This run uses the ASAP7 PDK with modified .lib files. The gates' delay, capacitance and power values were changed, so the results differ from those of the original ASAP7. The other PDK files (.lef, .gds, wire RC) are unchanged.

**src/rtl/disp_scan_mux.sv**
```systemverilog
// disp_scan_mux: prescaled 7-segment anode scanner that shows one debug channel word per frame.
// Optional leading-zero blanking is built when DISP_LZB_EN is defined.
module disp_scan_mux #(
  parameter int NUM_DIGITS = 4,
  parameter int NUM_CH     = 4,
  parameter int SCAN_DIV   = 100000,
  parameter int SELW       = 2
) (
  input  logic                            myCLK,
  input  logic                            Reset,
  input  logic [SELW-1:0]                 SW,
  input  logic [NUM_CH*4*NUM_DIGITS-1:0]  ch_data,
  input  logic                            hold,
  output logic [NUM_DIGITS-1:0]           AN,
  output logic [6:0]                      SEG,
  output logic [3:0]                      store
);

  localparam int W  = 4 * NUM_DIGITS;
  localparam int PW = (SCAN_DIV > 1) ? $clog2(SCAN_DIV) : 1;
  localparam int IW = (NUM_DIGITS > 1) ? $clog2(NUM_DIGITS) : 1;
  localparam logic [PW-1:0] PRESC_MAX = PW'(SCAN_DIV - 1);
  localparam logic [IW-1:0] IDX_MAX   = IW'(NUM_DIGITS - 1);

  logic [PW-1:0]         r_presc;
  logic [IW-1:0]         r_idx;
  logic [W-1:0]          r_snap;
  logic                  r_active;
  logic [NUM_DIGITS-1:0] r_an;
  logic [6:0]            r_seg;
  logic [3:0]            r_store;

  logic                  w_tick;
  logic                  w_frame_start;
  logic [W-1:0]          w_ch [NUM_CH];
  logic [W-1:0]          w_sel_word;
  logic [3:0]            w_nib;
  logic [NUM_DIGITS-1:0] w_an_lit;
  logic                  w_blank;

  function automatic logic [6:0] hex7(input logic [3:0] n);
    logic [6:0] s;
    case (n)
      4'h0: s = 7'h40;
      4'h1: s = 7'h79;
      4'h2: s = 7'h24;
      4'h3: s = 7'h30;
      4'h4: s = 7'h19;
      4'h5: s = 7'h12;
      4'h6: s = 7'h02;
      4'h7: s = 7'h78;
      4'h8: s = 7'h00;
      4'h9: s = 7'h10;
      4'hA: s = 7'h08;
      4'hB: s = 7'h03;
      4'hC: s = 7'h46;
      4'hD: s = 7'h21;
      4'hE: s = 7'h06;
      default: s = 7'h0E;
    endcase
    return s;
  endfunction

  genvar gi;
  generate
    for (gi = 0; gi < NUM_CH; gi++) begin : g_ch
      assign w_ch[gi] = ch_data[gi*W +: W];
    end
  endgenerate

  // Out-of-range selects fall through to an all-zero word.
  always_comb begin
    w_sel_word = '0;
    for (int k = 0; k < NUM_CH; k++) begin
      if (SW == SELW'(k)) begin
        w_sel_word = w_ch[k];
      end
    end
  end

  assign w_tick        = (r_presc == PRESC_MAX);
  assign w_frame_start = w_tick && (r_idx == IDX_MAX);
  assign w_nib         = r_snap[4*r_idx +: 4];
  assign w_an_lit      = ~(NUM_DIGITS'(1) << r_idx);

`ifdef DISP_LZB_EN
  logic [NUM_DIGITS-1:0] w_upper_zero;
  generate
    for (gi = 0; gi < NUM_DIGITS; gi++) begin : g_lzb
      assign w_upper_zero[gi] = ~|r_snap[W-1:4*gi];
    end
  endgenerate
  assign w_blank = (r_idx != '0) && w_upper_zero[r_idx];
`else
  assign w_blank = 1'b0;
`endif

  always_ff @(posedge myCLK or posedge Reset) begin
    if (Reset) begin
      r_presc  <= '0;
      r_idx    <= IDX_MAX;
      r_snap   <= '0;
      r_active <= 1'b0;
    end else begin
      r_presc <= w_tick ? '0 : r_presc + 1'b1;
      if (w_tick) begin
        r_idx    <= (r_idx == IDX_MAX) ? '0 : r_idx + 1'b1;
        r_active <= 1'b1;
      end
      // Snapshot only at frame start so a frame never mixes two words.
      if (w_frame_start && !hold) begin
        r_snap <= w_sel_word;
      end
    end
  end

  always_ff @(posedge myCLK or posedge Reset) begin
    if (Reset) begin
      r_an    <= '1;
      r_seg   <= 7'h7F;
      r_store <= '0;
    end else begin
      r_store <= w_nib;
      r_an    <= (r_active && !w_blank) ? w_an_lit : '1;
      r_seg   <= (r_active && !w_blank) ? hex7(w_nib) : 7'h7F;
    end
  end

  assign AN    = r_an;
  assign SEG   = r_seg;
  assign store = r_store;

endmodule

```
**config.mk**
```make
export PLATFORM = asap7
export DESIGN_NAME = disp_scan_mux
export DESIGN_NICKNAME = d
export VERILOG_FILES = /design/src/rtl/disp_scan_mux.sv
export SDC_FILE = /design/constraint.sdc
export NUM_CORES = 1
export LEC_CHECK = 0
export ABC_AREA = 0
export BUFFER_PORTS_ARGS = -buffer_cell BUFx3_ASAP7_75t_R
export CAP_MARGIN = 20
export CORE_ASPECT_RATIO = 1.25
export CORE_MARGIN = 0.75
export CORE_UTILIZATION = 50
export CORNER = TC
export CTS_CLUSTER_DIAMETER = 25
export DETAILED_ROUTE_END_ITERATION = 6
export PLACE_DENSITY = 0.78
export RECOVER_POWER = 50
export SLEW_MARGIN = 15
export SYNTH_ARGS = -nofsm -noshare
export SYNTH_HDL_FRONTEND = slang
export SYNTH_SLANG_ARGS = --single-unit
export TC_NLDM_LIB_FILES = /design/modified/asap7sc7p5t_AO_RVT_TT_nldm_211120.lib /design/modified/asap7sc7p5t_INVBUF_RVT_TT_nldm_220122.lib /design/modified/asap7sc7p5t_OA_RVT_TT_nldm_211120.lib /design/modified/asap7sc7p5t_SIMPLE_RVT_TT_nldm_211120.lib /design/modified/asap7sc7p5t_SEQ_RVT_TT_nldm_220123.lib
```
**constraint.sdc**
```tcl
# times in ps, capacitances in fF
create_clock -name myCLK -period 245 [get_ports myCLK]
set_input_delay 12.25 -clock myCLK [delete_from_list [all_inputs] [get_ports myCLK]]
set_output_delay 12.25 -clock myCLK [all_outputs]
set_load 1 [all_outputs]
```
**asap7_excerpts/config.mk**
```make
# Some lines of asap7/config.mk
# A value set with ?= is a default, which the design's own settings replace.
export DONT_USE_CELLS          = *x1p*_ASAP7* *xp*_ASAP7*
export DONT_USE_CELLS          += SDF* ICG*
export PLACE_DENSITY ?= 0.60
export MIN_ROUTING_LAYER       ?= M2
export MIN_CLK_ROUTING_LAYER   ?= M4
export MAX_ROUTING_LAYER       ?= M7
```
**asap7_excerpts/tech.lef**
```lef
# Some lines of asap7/lef/asap7_tech_1x_201209.lef
LAYER M1
  TYPE ROUTING ;
  DIRECTION VERTICAL ;
  PITCH 0.036 ;
  WIDTH 0.018 ;
END M1
LAYER M2
  TYPE ROUTING ;
  DIRECTION HORIZONTAL ;
  WIDTH 0.018 ;
  PITCH 0.045 0.036 ;
END M2
LAYER M3
  TYPE ROUTING ;
  DIRECTION VERTICAL ;
  PITCH 0.036 ;
  WIDTH 0.018 ;
END M3
LAYER M4
  TYPE ROUTING ;
  DIRECTION HORIZONTAL ;
  PITCH 0.048 ;
  WIDTH 0.024 ;
END M4
LAYER M5
  TYPE ROUTING ;
  DIRECTION VERTICAL ;
  PITCH 0.048 ;
  WIDTH 0.024 ;
END M5
LAYER M6
  TYPE ROUTING ;
  DIRECTION HORIZONTAL ;
  PITCH 0.064 ;
  WIDTH 0.032 ;
END M6
LAYER M7
  TYPE ROUTING ;
  DIRECTION VERTICAL ;
  PITCH 0.064 ;
  WIDTH 0.032 ;
  TYPE ROUTING ;
  DIRECTION VERTICAL ;
END M7
# Some lines of asap7/lef/asap7sc7p5t_28_R_1x_220121a.lef
SITE asap7sc7p5t
  CLASS CORE ;
  SIZE 0.054 BY 0.270 ;
END asap7sc7p5t
```
**asap7_excerpts/setRC.tcl**
```tcl
# Some lines of asap7/setRC.tcl
# Resistance in kohm and capacitance in fF, per um of wire. Final timing uses extracted values instead.
set_layer_rc -layer M2 -resistance 4.62311E-02 -capacitance 1.84542E-01
set_layer_rc -layer M3 -resistance 3.63251E-02 -capacitance 1.53955E-01
set_layer_rc -layer M4 -resistance 2.03083E-02 -capacitance 1.89434E-01
set_layer_rc -layer M5 -resistance 1.93005E-02 -capacitance 1.71593E-01
set_layer_rc -layer M6 -resistance 1.18619E-02 -capacitance 1.76146E-01
set_layer_rc -layer M7 -resistance 1.25311E-02 -capacitance 1.47030E-01
set_wire_rc -signal -resistance 3.23151E-02 -capacitance 1.73323E-01
set_wire_rc -clock -resistance 5.13971E-02 -capacitance 1.44549E-01
```
**asap7_excerpts/modified/cells.lib**
```liberty
/* modified .lib: these are not the original PDK's values */
/* Excerpt of the modified library that the flow read. Cells: for some kinds of gate, the type with
   the most instances after synthesis of run 1. Some cells of the worst setup path after synthesis
   of run 1 are included. Some of that path's arcs have their delay table, with only the index
   points near the path's slews and loads. Where several tables fit an arc's edges, the slowest sets
   its delay; tables that set no delay on this path are left out. Further tables are examples, with
   their first few index points only. Units and nominal conditions, the same in each file, are given
   once. Everything else is left out. */
/* /design/modified/asap7sc7p5t_AO_RVT_TT_nldm_211120.lib (modified) */
library (asap7sc7p5t_AO_RVT_TT_nldm_211120) {
  delay_model : table_lookup;
  capacitive_load_unit (1,ff);
  leakage_power_unit : "1pW";
  time_unit : "1ps";
  voltage_unit : "1V";
  input_threshold_pct_fall : 50;
  input_threshold_pct_rise : 50;
  nom_voltage : 0.7;
  output_threshold_pct_fall : 50;
  output_threshold_pct_rise : 50;
  slew_lower_threshold_pct_fall : 10;
  slew_lower_threshold_pct_rise : 10;
  slew_upper_threshold_pct_fall : 90;
  slew_upper_threshold_pct_rise : 90;
  lu_table_template (delay_template_7x7_x1) {
    variable_1 : input_net_transition;
    variable_2 : total_output_net_capacitance;
  }
  cell (AO21x1_ASAP7_75t_R) {
    area : 0.08748;
    leakage_power () {
      value : 90.9998;
    }
    pin (Y) {
      direction : output;
      function : "(A1 * A2) + (B)";
      timing () {
        related_pin : "A1";
        timing_sense : positive_unate;
        timing_type : combinational;
        cell_rise (delay_template_7x7_x1) {
          index_1 ("5, 10, 20");
          index_2 ("0.72, 1.44, 2.88");
          values ( \
            "15.3139, 18.3197, 23.7814", \
            "16.3315, 19.3358, 24.7925", \
            "18.2006, 21.2081, 26.6759" \
          );
        }
      }
    }
    pin (A1) {
      direction : input;
      capacitance : 0.533784;
    }
    pin (A2) {
      direction : input;
      capacitance : 0.547219;
    }
    pin (B) {
      direction : input;
      capacitance : 0.547908;
    }
  }
}
/* /design/modified/asap7sc7p5t_INVBUF_RVT_TT_nldm_220122.lib (modified) */
library (asap7sc7p5t_INVBUF_RVT_TT_nldm_211120) {
  lu_table_template (delay_template_7x7_x1) {
    variable_1 : input_net_transition;
    variable_2 : total_output_net_capacitance;
  }
  cell (BUFx2_ASAP7_75t_R) {
    area : 0.0729;
    leakage_power () {
      value : 113.234;
    }
    pin (Y) {
      direction : output;
      function : "A";
      timing () {
        related_pin : "A";
        timing_sense : positive_unate;
        timing_type : combinational;
        cell_rise (delay_template_7x7_x1) {
          index_1 ("5, 10");
          index_2 ("1.44, 2.88");
          values ( \
            "13.3685, 15.9859", \
            "14.7718, 17.3342" \
          );
        }
      }
    }
    pin (A) {
      direction : input;
      capacitance : 0.609078;
    }
  }
  cell (INVx1_ASAP7_75t_R) {
    area : 0.04374;
    leakage_power () {
      value : 28.6489;
    }
    pin (Y) {
      direction : output;
      function : "!A";
      timing () {
        related_pin : "A";
        timing_sense : negative_unate;
        timing_type : combinational;
        cell_rise (delay_template_7x7_x1) {
          index_1 ("5, 10, 20");
          index_2 ("0.72, 1.44, 2.88");
          values ( \
            "5.18036, 7.38094, 11.6816", \
            "6.52452, 8.71193, 12.9847", \
            "8.6949, 11.4514, 15.8735" \
          );
        }
      }
    }
    pin (A) {
      direction : input;
      capacitance : 0.539337;
    }
  }
}
/* /design/modified/asap7sc7p5t_OA_RVT_TT_nldm_211120.lib (modified) */
library (asap7sc7p5t_OA_RVT_TT_nldm_211120) {
  lu_table_template (delay_template_7x7_x1) {
    variable_1 : input_net_transition;
    variable_2 : total_output_net_capacitance;
  }
  power_lut_template (power_template_7x7_x1) {
    variable_1 : input_transition_time;
    variable_2 : total_output_net_capacitance;
  }
  cell (OA21x2_ASAP7_75t_R) {
    area : 0.10206;
    leakage_power () {
      value : 122.697;
    }
    pin (Y) {
      direction : output;
      function : "(A1 * B) + (A2 * B)";
      timing () {
        related_pin : "A1";
        timing_sense : positive_unate;
        timing_type : combinational;
        cell_rise (delay_template_7x7_x1) {
          index_1 ("5, 10, 20");
          index_2 ("1.44, 2.88, 5.76");
          values ( \
            "12.2002, 14.3334, 18.0357", \
            "13.0799, 15.2116, 18.9094", \
            "14.9946, 17.0939, 20.7982" \
          );
        }
      }
      internal_power () {
        related_pin : "B";
        when : "(!A1 * A2)";
        rise_power (power_template_7x7_x1) {
          index_1 ("5, 10");
          index_2 ("1.44, 2.88");
          values ( \
            "0.118426, 0.124149", \
            "0.115901, 0.121452" \
          );
        }
      }
    }
    pin (A1) {
      direction : input;
      capacitance : 0.460388;
    }
    pin (A2) {
      direction : input;
      capacitance : 0.48546;
    }
    pin (B) {
      direction : input;
      capacitance : 0.475303;
    }
  }
}
/* /design/modified/asap7sc7p5t_SIMPLE_RVT_TT_nldm_211120.lib (modified) */
library (asap7sc7p5t_SIMPLE_RVT_TT_nldm_211120) {
  lu_table_template (delay_template_7x7_x1) {
    variable_1 : input_net_transition;
    variable_2 : total_output_net_capacitance;
  }
  power_lut_template (power_template_7x7_x1) {
    variable_1 : input_transition_time;
    variable_2 : total_output_net_capacitance;
  }
  cell (AND2x2_ASAP7_75t_R) {
    area : 0.08748;
    leakage_power () {
      value : 88.3737;
    }
    pin (Y) {
      direction : output;
      function : "(A * B)";
      timing () {
        related_pin : "B";
        timing_sense : positive_unate;
        timing_type : combinational;
        cell_rise (delay_template_7x7_x1) {
          index_1 ("5, 10");
          index_2 ("1.44, 2.88, 5.76");
          values ( \
            "14.3467, 17.0198, 21.6765", \
            "15.5711, 18.2391, 22.8792" \
          );
        }
      }
      internal_power () {
        related_pin : "B";
        rise_power (power_template_7x7_x1) {
          index_1 ("5, 10, 20");
          index_2 ("1.44, 2.88");
          values ( \
            "0.105058, 0.109814", \
            "0.103029, 0.107733", \
            "0.0993738, 0.102104" \
          );
        }
      }
    }
    pin (A) {
      direction : input;
      capacitance : 0.526825;
    }
    pin (B) {
      direction : input;
      capacitance : 0.573691;
    }
  }
  cell (MAJx2_ASAP7_75t_R) {
    area : 0.13122;
    leakage_power () {
      value : 161.246;
    }
    pin (Y) {
      direction : output;
      function : "(A * B) + (A * C) + (B * C)";
      timing () {
        related_pin : "A";
        timing_sense : positive_unate;
        timing_type : combinational;
        cell_rise (delay_template_7x7_x1) {
          index_1 ("5, 10, 20");
          index_2 ("1.44, 2.88");
          values ( \
            "14.3923, 16.9462", \
            "15.372, 17.9208", \
            "17.5203, 20.0591" \
          );
        }
      }
    }
    pin (A) {
      direction : input;
      capacitance : 0.603594;
    }
    pin (B) {
      direction : input;
      capacitance : 1.13899;
    }
    pin (C) {
      direction : input;
      capacitance : 0.9686;
    }
  }
  cell (NAND2x1_ASAP7_75t_R) {
    area : 0.08748;
    leakage_power () {
      value : 34.6695;
    }
    pin (Y) {
      direction : output;
      function : "(!A) + (!B)";
      timing () {
        related_pin : "A";
        timing_sense : negative_unate;
        timing_type : combinational;
        cell_rise (delay_template_7x7_x1) {
          index_1 ("5, 10");
          index_2 ("0.72, 1.44");
          values ( \
            "8.19791, 10.5396", \
            "9.55307, 11.9717" \
          );
        }
      }
    }
    pin (A) {
      direction : input;
      capacitance : 1.04959;
    }
    pin (B) {
      direction : input;
      capacitance : 1.04975;
    }
  }
  cell (NOR2x1_ASAP7_75t_R) {
    area : 0.08748;
    leakage_power () {
      value : 61.5471;
    }
    pin (Y) {
      direction : output;
      function : "(!A * !B)";
      timing () {
        related_pin : "A";
        timing_sense : negative_unate;
        timing_type : combinational;
        cell_rise (delay_template_7x7_x1) {
          index_1 ("5, 10, 20");
          index_2 ("0.72, 1.44, 2.88");
          values ( \
            "9.68598, 12.614, 18.3823", \
            "11.2552, 14.2064, 20.0046", \
            "13.7466, 17.0305, 22.8599" \
          );
        }
      }
    }
    pin (A) {
      direction : input;
      capacitance : 0.791074;
    }
    pin (B) {
      direction : input;
      capacitance : 0.803572;
    }
  }
  cell (OR3x1_ASAP7_75t_R) {
    area : 0.08748;
    leakage_power () {
      value : 44.4539;
    }
    pin (Y) {
      direction : output;
      function : "(A) + (B) + (C)";
    }
    pin (A) {
      direction : input;
      capacitance : 0.585594;
    }
    pin (B) {
      direction : input;
      capacitance : 0.547531;
    }
    pin (C) {
      direction : input;
      capacitance : 0.547815;
    }
  }
  cell (OR4x1_ASAP7_75t_R) {
    area : 0.10206;
    pin (Y) {
      direction : output;
      function : "(A) + (B) + (C) + (D)";
      timing () {
        related_pin : "C";
        timing_sense : positive_unate;
        timing_type : combinational;
        cell_fall (delay_template_7x7_x1) {
          index_1 ("20, 40");
          index_2 ("1.44, 2.88");
          values ( \
            "37.5228, 43.2551", \
            "40.8681, 46.5911" \
          );
        }
      }
    }
    pin (A) {
      direction : input;
      capacitance : 0.590213;
    }
    pin (B) {
      direction : input;
      capacitance : 0.546336;
    }
    pin (C) {
      direction : input;
      capacitance : 0.542299;
    }
    pin (D) {
      direction : input;
      capacitance : 0.56156;
    }
  }
  cell (OR5x1_ASAP7_75t_R) {
    area : 0.11664;
    pin (Y) {
      direction : output;
      function : "(A) + (B) + (C) + (D) + (E)";
      timing () {
        related_pin : "E";
        timing_sense : positive_unate;
        timing_type : combinational;
        cell_fall (delay_template_7x7_x1) {
          index_1 ("20, 40");
          index_2 ("0.72, 1.44, 2.88, 5.76");
          values ( \
            "42.1209, 46.0586, 52.3921, 62.7097", \
            "44.9315, 48.8811, 55.2057, 65.522" \
          );
        }
      }
    }
    pin (A) {
      direction : input;
      capacitance : 0.511494;
    }
    pin (B) {
      direction : input;
      capacitance : 0.46497;
    }
    pin (C) {
      direction : input;
      capacitance : 0.463326;
    }
    pin (D) {
      direction : input;
      capacitance : 0.46395;
    }
    pin (E) {
      direction : input;
      capacitance : 0.500885;
    }
  }
  cell (TIEHIx1_ASAP7_75t_R) {
    area : 0.04374;
    leakage_power () {
      value : 0.455953;
    }
    pin (H) {
      direction : output;
      function : "1";
    }
  }
  cell (XNOR2x2_ASAP7_75t_R) {
    area : 0.16038;
    leakage_power () {
      value : 179.768;
    }
    pin (Y) {
      direction : output;
      function : "(A * B) + (!A * !B)";
    }
    pin (A) {
      direction : input;
      capacitance : 0.768397;
    }
    pin (B) {
      direction : input;
      capacitance : 0.742875;
    }
  }
  cell (XOR2x2_ASAP7_75t_R) {
    area : 0.16038;
    pin (Y) {
      direction : output;
      function : "(A * !B) + (!A * B)";
      timing () {
        related_pin : "B";
        timing_sense : negative_unate;
        timing_type : combinational;
        when : "A";
        cell_rise (delay_template_7x7_x1) {
          index_1 ("10, 20, 40");
          index_2 ("1.44, 2.88");
          values ( \
            "29.8192, 33.117", \
            "32.8333, 36.1307", \
            "37.9457, 41.3003" \
          );
        }
      }
    }
    pin (A) {
      direction : input;
      capacitance : 0.727461;
    }
    pin (B) {
      direction : input;
      capacitance : 0.767904;
    }
  }
}
/* /design/modified/asap7sc7p5t_SEQ_RVT_TT_nldm_220123.lib (modified) */
library (asap7sc7p5t_SEQ_RVT_TT_nldm_220123) {
  lu_table_template (delay_template_7x7) {
    variable_1 : input_net_transition;
    variable_2 : total_output_net_capacitance;
  }
  power_lut_template (passive_power_template_7x1) {
    variable_1 : input_transition_time;
  }
  cell (DFFASRHQNx1_ASAP7_75t_R) {
    area : 0.37908;
    leakage_power () {
      value : 118.308;
    }
    pin (QN) {
      direction : output;
      function : "IQN";
      timing () {
        related_pin : "CLK";
        timing_sense : non_unate;
        timing_type : rising_edge;
        cell_fall (delay_template_7x7) {
          index_1 ("5, 10");
          index_2 ("2.88, 5.76, 11.52");
          values ( \
            "54.445, 65.3227, 82.8306", \
            "55.8458, 66.7233, 84.2351" \
          );
        }
      }
    }
    pin (CLK) {
      direction : input;
      capacitance : 0.462899;
      internal_power () {
        when : "(!D * !RESETN * !SETN * !QN)";
        rise_power (passive_power_template_7x1) {
          index_1 ("5, 10, 20");
          values ( \
            "0.173559, 0.17167, 0.168498" \
          );
        }
      }
    }
    pin (D) {
      direction : input;
      capacitance : 0.561679;
    }
    pin (RESETN) {
      direction : input;
      capacitance : 0.73979;
    }
    pin (SETN) {
      direction : input;
      capacitance : 1.07945;
    }
    ff (IQN,IQNN) {
      clear : "!SETN";
      clocked_on : "CLK";
      next_state : "!D";
      preset : "!RESETN";
    }
  }
}
```
(results with the modified .lib)
[Yosys cells after proc, flatten, opt, wreduce, memory -nomap -nowiden]
Memory sizes are Yosys's and may differ from the RTL's.
Cells that the tools add are included.
Word-level totals
  register bits: 51
  bits in latches: 0
  bits in writable memories: 0
  memory bits (read-only): 112
  input bits: 69
  output and inout bits: 15
  logic and storage cells: 30
  memories kept: 1
Operators by class
  $add $sub $neg: 2
  multipliers: 0
  div/mod/pow operators: 0
  magnitude comparators: 0
  eq/ne operators: 5
  shift operators: 2
  multiplexer cells: 8
  bitwise logic cells: 1
  reductions and logical operators: 4
Memories
  (no name shown): words 16, width 7, rd ports 1, clocked after memory_dff 0, write ports 0, line 43  | case (n)
Operators with widths (count)
  $mux 16: 4
  $add 17x1->17 const B: 1
  $eq 17x17->1 const B: 1
  $mux 17: 1
  $shiftx 16x5->4: 1
  $mux 7: 1
  $eq 2x2->1 const B: 3
  $mux 4: 1
  $not 4->4: 1
  $shl 1x2->4 const A: 1
  $add 2x1->2 const B: 1
  $eq 2x1->1 const B: 1
  $logic_and 1x1->1: 2
  $logic_not 2->1: 1
  $mux 2: 1
  $logic_not 1->1: 1

[Longest topological paths before layout]
Gate-level depths: netlist of run 1.
  depth in word-level cells: 5
  gate-level depth with buffers: 7
  mapped depth without buffers: 6

[Worst setup path after synthesis of run 1]
No wires, ideal clock.
  kind: register to register
  start point: register r_presc[0]
  end point: register r_presc[16]
  library setup time: 14.9 ps
  arrival time: 246.9 ps
  data required time: 230.1 ps
  path slack: -16.8 ps
  stages on the path, launching flop included: 6
  buffers on the path: 0
  clock period less this slack: 261.8 ps
  cell sequence: DFFASRHQNx1 -> OR5x1 -> OR4x1 -> OR5x1 -> XOR2x2 -> AND2x2
Between the ends
  longest elaborated chain between the ends: 2
  elaborated cells between the ends (all ways): 3
  classes of those cells: 1 x add/sub; 1 x eq/ne; 1 x mux
Ends and longest elaborated chain
  start: declaration: line 25  | logic [PW-1:0] r_presc;
  start signal: assignment: line 105  | r_presc <= w_tick ? '0 : r_presc + 1'b1;
  $add 17x1->17 / $eq 17x17->1 (equally long branches): line 105, 81
  $mux 17 (*): line 105
Mark *: on every way between the ends. The rest lies on a longest branch, timed or not.
A chain may end at the register's enable or synchronous reset.

[Final worst setup path of run 1]
  start point: register r_presc[1]
  end point: register r_presc[11]
The elaborated chain is that of the path after synthesis.

[The excerpt's cells in the synthesized netlist of run 1]
Instances and area
  INVx1: count 61, area of all instances 2.668 um^2
  DFFASRHQNx1: count 51, area of all instances 19.333 um^2
  AND2x2: count 35, area of all instances 3.062 um^2
  NAND2x1: count 33, area of all instances 2.887 um^2
  OA21x2: count 32, area of all instances 3.266 um^2
  AO21x1: count 20, area of all instances 1.750 um^2
  BUFx2: count 13, area of all instances 0.948 um^2
  OR3x1: count 10, area of all instances 0.875 um^2
  OR4x1: count 9, area of all instances 0.919 um^2
  XNOR2x2: count 7, area of all instances 1.123 um^2
  XOR2x2: count 6, area of all instances 0.962 um^2
  OR5x1: count 4, area of all instances 0.467 um^2
  MAJx2: count 1, area of all instances 0.131 um^2
  NOR2x1: count 1, area of all instances 0.087 um^2
  TIEHIx1: count 1, area of all instances 0.044 um^2
  types not in the excerpt (14): count 59, area of all instances 8.209 um^2
  all cells: count 343, area of all instances 46.729 um^2

[Cell delays on the worst setup path before layout of run 1]
No wires, ideal clock.
Launch
  kind: register to register
  launch clock arrival: 0.0 ps
Arc by arc
  DFFASRHQNx1: timing arc CLK to QN, edge in and out rise to fall, slew at the input 0.0 ps, fanout 5, load capacitance 3.16 fF, arc delay 54.1 ps
  OR5x1: timing arc E to Y, edge in and out fall to fall, slew at the input 32.4 ps, fanout 7, load capacitance 4.19 fF, arc delay 58.8 ps
  OR4x1: timing arc C to Y, edge in and out fall to fall, slew at the input 34.8 ps, fanout 4, load capacitance 2.50 fF, arc delay 44.2 ps
  OR5x1: timing arc E to Y, edge in and out fall to fall, slew at the input 22.9 ps, fanout 2, load capacitance 1.35 fF, arc delay 46.0 ps
  XOR2x2: timing arc B to Y, edge in and out fall to rise, slew at the input 18.3 ps, fanout 1, load capacitance 0.57 fF, arc delay 30.3 ps
  AND2x2: timing arc B to Y, edge in and out rise to rise, slew at the input 7.9 ps, fanout 1, load capacitance 0.56 fF, arc delay 13.4 ps
End of the path
  arrival time: 246.9 ps
  data required time: 230.1 ps
  path slack: -16.8 ps

(results with the modified .lib)
==> results.cfg, run 1 <==
[timing]
clock-skew-final_ps = 4.79
worst_pin_slew_ps = 143
post-route-period-util_pct = 102
fin_crit_ps = 249
setup-violations-final = 14
relSlewSlack_pct = 55.2
hold_viol_final = 0
fmaxAchievable_ghz = 4.01
grt_setup_unrepaired = true
fin_ws_ps = -4.40
slew_viol_final = 0

[critical_path]
r2r_setup_slack_ps = -4
arrival_ps = 281
critPathKind = flip-flop to flip-flop
reg2reg_to = r_presc[11]
timing.rr.start = r_presc[1]
cp-startpoint = r_presc[1]
cp_num_buf_inv = 1
slowest_stage = DFFASRHQNx1
worst_setup_path_start_kind = flip-flop
cp_max_fo = 3
reg2reg_depth = 6
required_ps = 276
cp_cell_sequence = OR5x1, BUFx3, OR4x1, OR2x2, OR3x1, XNOR2x2
path_delay_family = simple AND/OR/NAND/NOR gates
max_stage_delay_ps = 55
critPathCaptureType = flip-flop

[run_status]
status = complete, but fails checks
violations = negative setup slack

[floorplan]
die-area_um2 = 125
fp.dieW_um = 10.1
core_area_um2 = 91.0
fp.dieH_um = 12.3
start_util_pct = 51.4
io_pins = 84
rows = 39

[min_path]
min_from = ch_data[22]
holdPathStages = 6
hold_end = r_snap[6]
hold_path_class = input port to flip-flop

[power_and_ir_drop]
design_power_total_mw = 0.331
p_per_area_nw_per_um2 = 5260
leakage_nw = 34.4
ir_drop_uv = 2440

[global_routing]
grt_use_total_pct = 8.15
grt_start_max_net_pins = 50
grt_first_pass_wirelength_mm = 1.35
grt_overflow = 0
grt_pass1_vias = 3255

[yosys]
yosysWarningCount = 1
synth_cell_types = 29
synth_seq_cells = 51
avgSynthCellArea_um2 = 0.136
ys_seq_area_share_pct = 41.4
syn_area_um2 = 46.7
synth_cells = 343

[job]
maxCapViolations = 0

[clock_network]
htreeDepth = 2
clockRootBuffer = BUFx2
clockBufferDepth = 2
cts.sink_count = 51
cts.clk_slew.worst_paths_ps = 35
cts_buffers = 5
cts_tree = done
insertion_delay_ps = 45

[drt]
num_vias = 3473
drtIter0Drc = 31
drt_wl_total_um = 823
ant_nets = 0
drc = 0
routedWlPerCell_um = 1.36
drt_first_pass_iters = 2
via_per_inst = 5.73

[placement]
gp_congestion = 0.561
dp_cells = 552
dp_hpwl_um = 619
numPortBuffers = 83

[layout]
nNetsFinal = 596
diodes = 0
drive_gt1_share_pct = 52.5
area_growth_pct = 34.9
stdcell_count = 606
==> cells in the final DEF (no fill, tap or decap), types with 2 or more instances in the layout <==
master,synthesis,layout
INVx1,61,62
NAND2x1,33,22
OR5x1,4,4
OR4x1,9,9
DFFASRHQNx1,51,51
AND3x1,4,4
OR2x2,2,2
XOR2x2,6,6
BUFx3,2,100
AO21x1,20,20
XNOR2x2,7,7
TIEHIx1,1,51
AO211x2,9,9
AOI211x1,4,4
AO221x1,4,4
AND2x2,35,35
INVx4,0,2
OAI21x1,5,5
BUFx2,13,46
OA21x2,32,32
NAND2x2,0,11
AND4x1,3,3
OA211x2,20,20
OR3x1,10,10
==> flip-flops by register name, summed over array words and instances (netlist names) <==
register and count:
r_snap 16, SEG 7, r_idx 2, store 4, r_active 1, AN 4, r_presc 17
==> worst register-to-register path, delay by kind of cell, from the launching register on <==
family / cells / stage delay [ps]
simple gates: 4 / 137
flops: 1 / 55
xor+xnor: 1 / 26
buf+inv: 1 / 18
==> layout make-up <==
| cell class | instances | area (um^2) |
|---|---|---|
| Clock buffer | 5 | 0.365 |
| Tie cell | 51 | 2.23 |
| Sequential cell | 51 | 19.3 |
| Tap cell | 78 | 2.27 |
| Fill cell | 471 | 27.9 |
| Timing Repair Buffer | 145 | 12.3 |
| Multi-Input combinational cell | 211 | 23.6 |
| Clock inverter | 3 | 0.219 |
| Inverter | 62 | 2.73 |
==> worst max-delay path by stage <==
stage | end | depth (start not counted)
finish | r_presc[11] | 6
global route | r_snap[5] | 6
CTS | r_presc[11] | 6
detailed placement | r_snap[5] | 6
global placement | r_snap[3] | 6
floorplan | r_presc[16] | 5
==> stage by stage <==
step                setup TNS (ps)  hold WS [ps]  utilization (%)  cell area, um^2  setup slack (ps)
floorplan                     -107          39.3                -             49.7             -8.44
global placement                 0          47.1             64.8             58.9              3.98
detailed placement           -12.0          47.5             64.8             58.9             -2.41
CTS                          -11.9        0.0110             68.1             62.0             -4.21
global route                  -117         0.775             69.3             63.0             -9.04
finish                       -35.2          2.40             69.3             63.0             -4.40
==> layer usage <==
metal | wire length (um) | vias up | GRT usage, %
M1 | - | 1456 | -
M2 | 288 | 1826 | 16.5
M3 | 436 | 175 | 17.4
M4 | 83 | 16 | 3.57
M5 | 15 | 0 | 2.27
M6 | 0 | 0 | 0
M7 | 0 | - | 0
==> logic make-up after synthesis <==
kind of cell	synth area share [%]
AO/OA/AOI/OAI	24.8
XOR/XNOR	4.46
adder cells (fa/ha/maj)	0.281
buffers and inverters	9.42
flip-flops	41.4
other	0.0936
AND/OR/NAND/NOR	19.5
==> cell usage after synthesis <==
cell type | number | area [um^2]
AND2x2 | 35 | 3.06
AND3x1 | 4 | 0.350
AND4x1 | 3 | 0.306
AO211x2 | 9 | 2.10
AO21x1 | 20 | 1.75
AO221x1 | 4 | 0.583
AO33x2 | 1 | 0.146
AOI211x1 | 4 | 0.700
AOI22x1 | 1 | 0.146
BUFx12f | 1 | 0.262
BUFx2 | 13 | 0.948
BUFx3 | 2 | 0.175
BUFx6f | 2 | 0.292
DFFASRHQNx1 | 51 | 19.3
INVx1 | 61 | 2.67
INVx2 | 1 | 0.0583
MAJx2 | 1 | 0.131
NAND2x1 | 33 | 2.89
NOR2x1 | 1 | 0.0875
OA211x2 | 20 | 2.33
OA21x2 | 32 | 3.27
OAI21x1 | 5 | 0.583
OR2x2 | 2 | 0.175
OR3x1 | 10 | 0.875
OR4x1 | 9 | 0.919
OR5x1 | 4 | 0.467
TIEHIx1 | 1 | 0.0437
XNOR2x2 | 7 | 1.12
XOR2x2 | 6 | 0.962
==> power breakdown <==
group          switching, mW  internal, mW  leakage [nW]
sequential           0.00690         0.125          3.79
clock                 0.0756        0.0198         0.412
combinational         0.0481        0.0556          30.2
total                  0.131         0.201          34.4
==> repair_timing <==
item / 4_1_cts / 5_1_grt
setup endpoints to repair: 16 / 14
hold endpoints to repair: 20 / 5
gates cloned: 0 / 2
gates resized for setup: 2 / 2
setup buffers: 5 / 3
hold buffers: 27 / 10
pin swaps: 4 / 2
Power figures use the tool's default switching activity.
==> run 2, diff against run 1 <==
MAX_ROUTING_LAYER = M5   (was default)
(results with the modified .lib)
==> results.cfg, run 2 (synthesis gave the netlist of run 1 again) <==
[run_status]
status = complete, but fails checks
violations = negative setup slack

[power_and_ir_drop]
leakage_nw = 33.6
ir_drop_uv = 2290
design_power_total_mw = 0.331
p_per_area_nw_per_um2 = 5290

[drt]
ant_nets = 0
wl_m4_um = 70
drtIter0Drc = 76
drt_first_pass_iters = 4
drt_wl_total_um = 793
drc = 0
m2Wirelength_um = 292
routedWlPerCell_um = 1.32
num_vias = 3397
via_per_inst = 5.66
dr_wl_m3_um = 410

[timing]
fin_ws_ps = -4.29
clock-skew-final_ps = 5.37
fin_crit_ps = 249
relSlewSlack_pct = 42.5
slew_viol_final = 0
grt_setup_unrepaired = true
fmaxAchievable_ghz = 4.01
post-route-period-util_pct = 102
worst_pin_slew_ps = 184
setup-violations-final = 9
hold_viol_final = 0

[floorplan]
fp.dieW_um = 10.1
start_util_pct = 51.4
die-area_um2 = 125
rows = 39
core_area_um2 = 91.0
fp.dieH_um = 12.3
io_pins = 84

[layout]
final_cell_mix = 99 x BUFx3, 62 x INVx1, 51 x DFFASRHQNx1, 51 x TIEHIx1, 42 x BUFx2
area_growth_pct = 33.9
final_common_cell = BUFx3
largest-register = r_presc
diodes = 0
fin_util_pct = 68.8
largest_register_ffs = 17
drive_gt1_share_pct = 51.9
nNetsFinal = 590
stdcell_count = 600

[job]
maxCapViolations = 0

[placement]
dp_cells = 551
numPortBuffers = 83
detailedPlace.worstSlack_ps = 0.400
gp_congestion = 0.624
dp_hpwl_um = 609

[clock_network]
htreeDepth = 2
clockRootBuffer = BUFx2
insertion_delay_ps = 46
cts_tree = done
cts.sink_count = 51
cts.clk_slew.worst_paths_ps = 34
cts_buffers = 5
clockBufferDepth = 2

[critical_path]
reg2reg_to = r_snap[4]
arrival_ps = 281
critPathCaptureType = flip-flop
required_ps = 276
cp_max_fo = 16
worst_setup_path_start_kind = flip-flop
critPathKind = flip-flop to flip-flop
reg2reg_depth = 6
r2r_setup_slack_ps = -4
cp-startpoint = r_presc[0]
timing.rr.start = r_presc[0]

[min_path]
min_from = ch_data[58]
hold_path_class = input port to flip-flop
hold_end = r_snap[10]
holdPathStages = 6

[global_routing]
grt_start_max_net_pins = 52
grt_use_total_pct = 10.5
grt_pass1_vias = 3280
grt_first_pass_wirelength_mm = 1.33
grt_overflow = 0
==> run 2: cell count changes in the layout (fill, tap and decap cells not counted) <==
cell,previous run,this run
BUFx2,46,42
BUFx3,100,99
BUFx5,1,0
==> run 2: worst max-delay path by stage <==
stage,to,cells past startpoint,slack [ps]
after floorplan,r_presc[16],5,-8
after global placement,r_snap[3],6,4
after detailed placement,r_snap[3],6,0.4
after CTS,r_snap[3],6,-2
after global routing,r_snap[4],6,-7
final,r_snap[4],6,-4
==> run 2: critical path, stage by stage (launching register included) <==
cell         delay, ps
DFFASRHQNx1         54
OR5x1               52
OR5x1               37
OR4x1               36
BUFx10              27
NAND2x2             11
OA21x2              13
==> run 2: area by class of cell <==
cell class	count	area, um^2
sequential	51	19.3
clock buffer	5	0.365
tie	51	2.23
clock inverter	3	0.219
fill	476	28.4
timing repair buffer	139	11.8
inverter	62	2.73
tap	78	2.27
multi-input combinational	211	23.6
==> run 2: metrics by stage <==
stage	hold slack (ps)	instance area (um^2)	TNS (ps)
2_1_floorplan	39.3	49.7	-107
3_3_place_gp	52.4	58.8	0
3_5_place_dp	52.7	58.8	0
4_1_cts	0.0766	61.7	-14.1
5_1_grt	0.281	62.5	-72.9
6_report	2.82	62.5	-27.8
==> run 2: where the power goes <==
part / switching [mW] / internal (mW) / leakage [nW] / total, mW
sequential: 0.00702 / 0.125 / 3.79 / 0.132
combinational: 0.0474 / 0.0553 / 29.4 / 0.103
clock: 0.0761 / 0.0199 / 0.412 / 0.0960
total: 0.131 / 0.201 / 33.6 / 0.331
==> run 2: timing repair <==
item	in CTS	in global routing
hold endpoints to repair	16	4
hold buffers	27	8
endpoints found under the setup margin	12	17
pin swaps	1	1
gates resized for setup	2	0
gates cloned	0	1
setup buffers	3	2
==> run 2: layer usage <==
metal  part of all wire, %  vias up  GRT usage [%]
M3                      52      155           17.0
M7                       0        -              -
M4                     8.8       19           3.21
M5                     2.4        0           2.37
M6                       0        0              -
M1                       -     1444              -
M2                      37     1779           16.5
==> run 3, diff against run 2 <==
SETUP_SLACK_MARGIN = 50.0   (was default)
SLEW_MARGIN = default   (was 15)
TNS_END_PERCENT = 1   (was default)
(results with the modified .lib)
==> results.cfg, run 3 (synthesis gave the netlist of run 1 again) <==
[critical_path]
cp_max_fo = 32
reg2reg_to = r_snap[4]
required_ps = 277
arrival_ps = 281
cp_cell_sequence = OR5x1, OR5x1, OR4x1, BUFx10, NAND2x1, OA21x2
critPathCaptureType = flip-flop
critPathKind = flip-flop to flip-flop
slowest_stage = DFFASRHQNx1
r2r_setup_slack_ps = -4
reg2reg_depth = 6
worst_setup_path_start_kind = flip-flop
cp-startpoint = r_presc[1]
crit_top_cell = OR5x1
timing.rr.start = r_presc[1]
max_stage_delay_ps = 55
critPathCapture = r_snap[4]

[floorplan]
die-area_um2 = 125
fp.dieH_um = 12.3
core_area_um2 = 91.0
io_pins = 84
fp.dieW_um = 10.1
start_util_pct = 51.4
rows = 39

[layout]
final_common_cell = BUFx3
largest_register_ffs = 17
diodes = 0
fin_util_pct = 68.4
fillers = 476
final_cell_mix = 92 x BUFx3, 57 x INVx1, 51 x DFFASRHQNx1, 51 x TIEHIx1, 47 x BUFx2
area_growth_pct = 33.2
stdcell_count = 598
nNetsFinal = 588
drive_gt1_share_pct = 50.8
largest-register = r_presc

[timing]
worst_pin_slew_ps = 148
fin_setup_tns_ps = -25.3
setup-violations-final = 10
relSlewSlack_pct = 53.8
slew_viol_final = 0
grt_setup_unrepaired = true
holdWs_ps = 2.07
hold_viol_final = 0
post-route-period-util_pct = 101
clock-skew-final_ps = 4.46
fin_ws_ps = -3.61
fmaxAchievable_ghz = 4.02
fin_crit_ps = 249

[clock_network]
insertion_delay_ps = 45
cts.clk_slew.worst_paths_ps = 35
cts_buffers = 5
cts.sink_count = 51
cts_tree = done
clockRootBuffer = BUFx2
htreeDepth = 2
clockBufferDepth = 2

[placement]
numPortBuffers = 83
dp_cells = 550
dp_hpwl_um = 619
gp_congestion = 0.627

[drt]
routedWlPerCell_um = 1.35
drt_wl_total_um = 810
drc = 0
drtIter0Drc = 110
via_per_inst = 5.68
m2Wirelength_um = 297
ant_nets = 0
drt_first_pass_iters = 4
maxUsedRoutingLayer = M5
wl_m4_um = 73
num_vias = 3394
dr_wl_m3_um = 419

[power_and_ir_drop]
ir_drop_uv = 2600
leakage_nw = 33.3
design_power_total_mw = 0.333
p_per_area_nw_per_um2 = 5350

[global_routing]
grt_use_total_pct = 10.6
grt_start_max_net_pins = 50
grt_overflow = 0
grt_pass1_vias = 3285
grt_first_pass_wirelength_mm = 1.35

[run_status]
status = complete, but fails checks
violations = negative setup slack

[min_path]
hold_path_class = input port to flip-flop

[job]
maxCapViolations = 0
==> run 3: metal layers <==
metal,vias to the layer above,track usage [%]
M1,1440,-
M2,1755,17.2
M3,176,17.6
M4,23,2.60
M5,0,2.10
M6,0,-
M7,-,-
==> run 3: where the power goes <==
group | total [mW] | switching (mW) | internal, mW
logic | 0.105 | 0.0490 | 0.0561
clock network | 0.0967 | 0.0768 | 0.0199
registers | 0.131 | 0.00561 | 0.125
total | 0.333 | 0.131 | 0.201
==> run 3: through the flow <==
step / setup slack [ps] / area [um^2]
global placement: 10.0 / 58.1
detailed placement: 2.11 / 58.1
global route: -9.04 / 62.3
finish: -3.61 / 62.3
CTS: -0.483 / 61.6
floorplan: -8.44 / 48.9
==> run 3: layout make-up <==
cell class	count	area, um^2	share of cell area, %
sequential	51	19.3	31.1
inverter	62	2.92	4.68
timing repair buffer	137	11.6	18.6
clock buffer	5	0.365	0.585
tie	51	2.23	3.58
tap	78	2.27	3.65
multi-input combinational	211	23.3	37.4
clock inverter	3	0.219	0.351
==> run 3: how the worst min path moves through the flow <==
stage / startpoint / end / slack, ps / cells past startpoint
global route: ch_data[22] / r_snap[6] / 0.08 / 6
floorplan: SW[0] / r_snap[12] / 39 / 4
CTS: SW[0] / r_snap[9] / 0.006 / 3
global placement: Reset / r_active / 48 / 2
finish: ch_data[22] / r_snap[6] / 2 / 6
detailed placement: Reset / r_active / 49 / 2
==> run 3: repair_timing <==
action | CTS | global route
cloned | 0 | 0
setup buffers | 2 | 0
setup endpoints to repair | 36 | 36
pin swaps | 28 | 29
hold buffers | 28 | 10
endpoints found under the hold margin | 21 | 5
gates resized for setup | 24 | 1
==> run 3: critical path: cells and delay by family (launching register included) <==
kind | cells | cell delay, ps
AND/OR/NAND/NOR | 4 | 136
flip-flops | 1 | 55
buffers and inverters | 1 | 25
AO/OA/AOI/OAI | 1 | 13
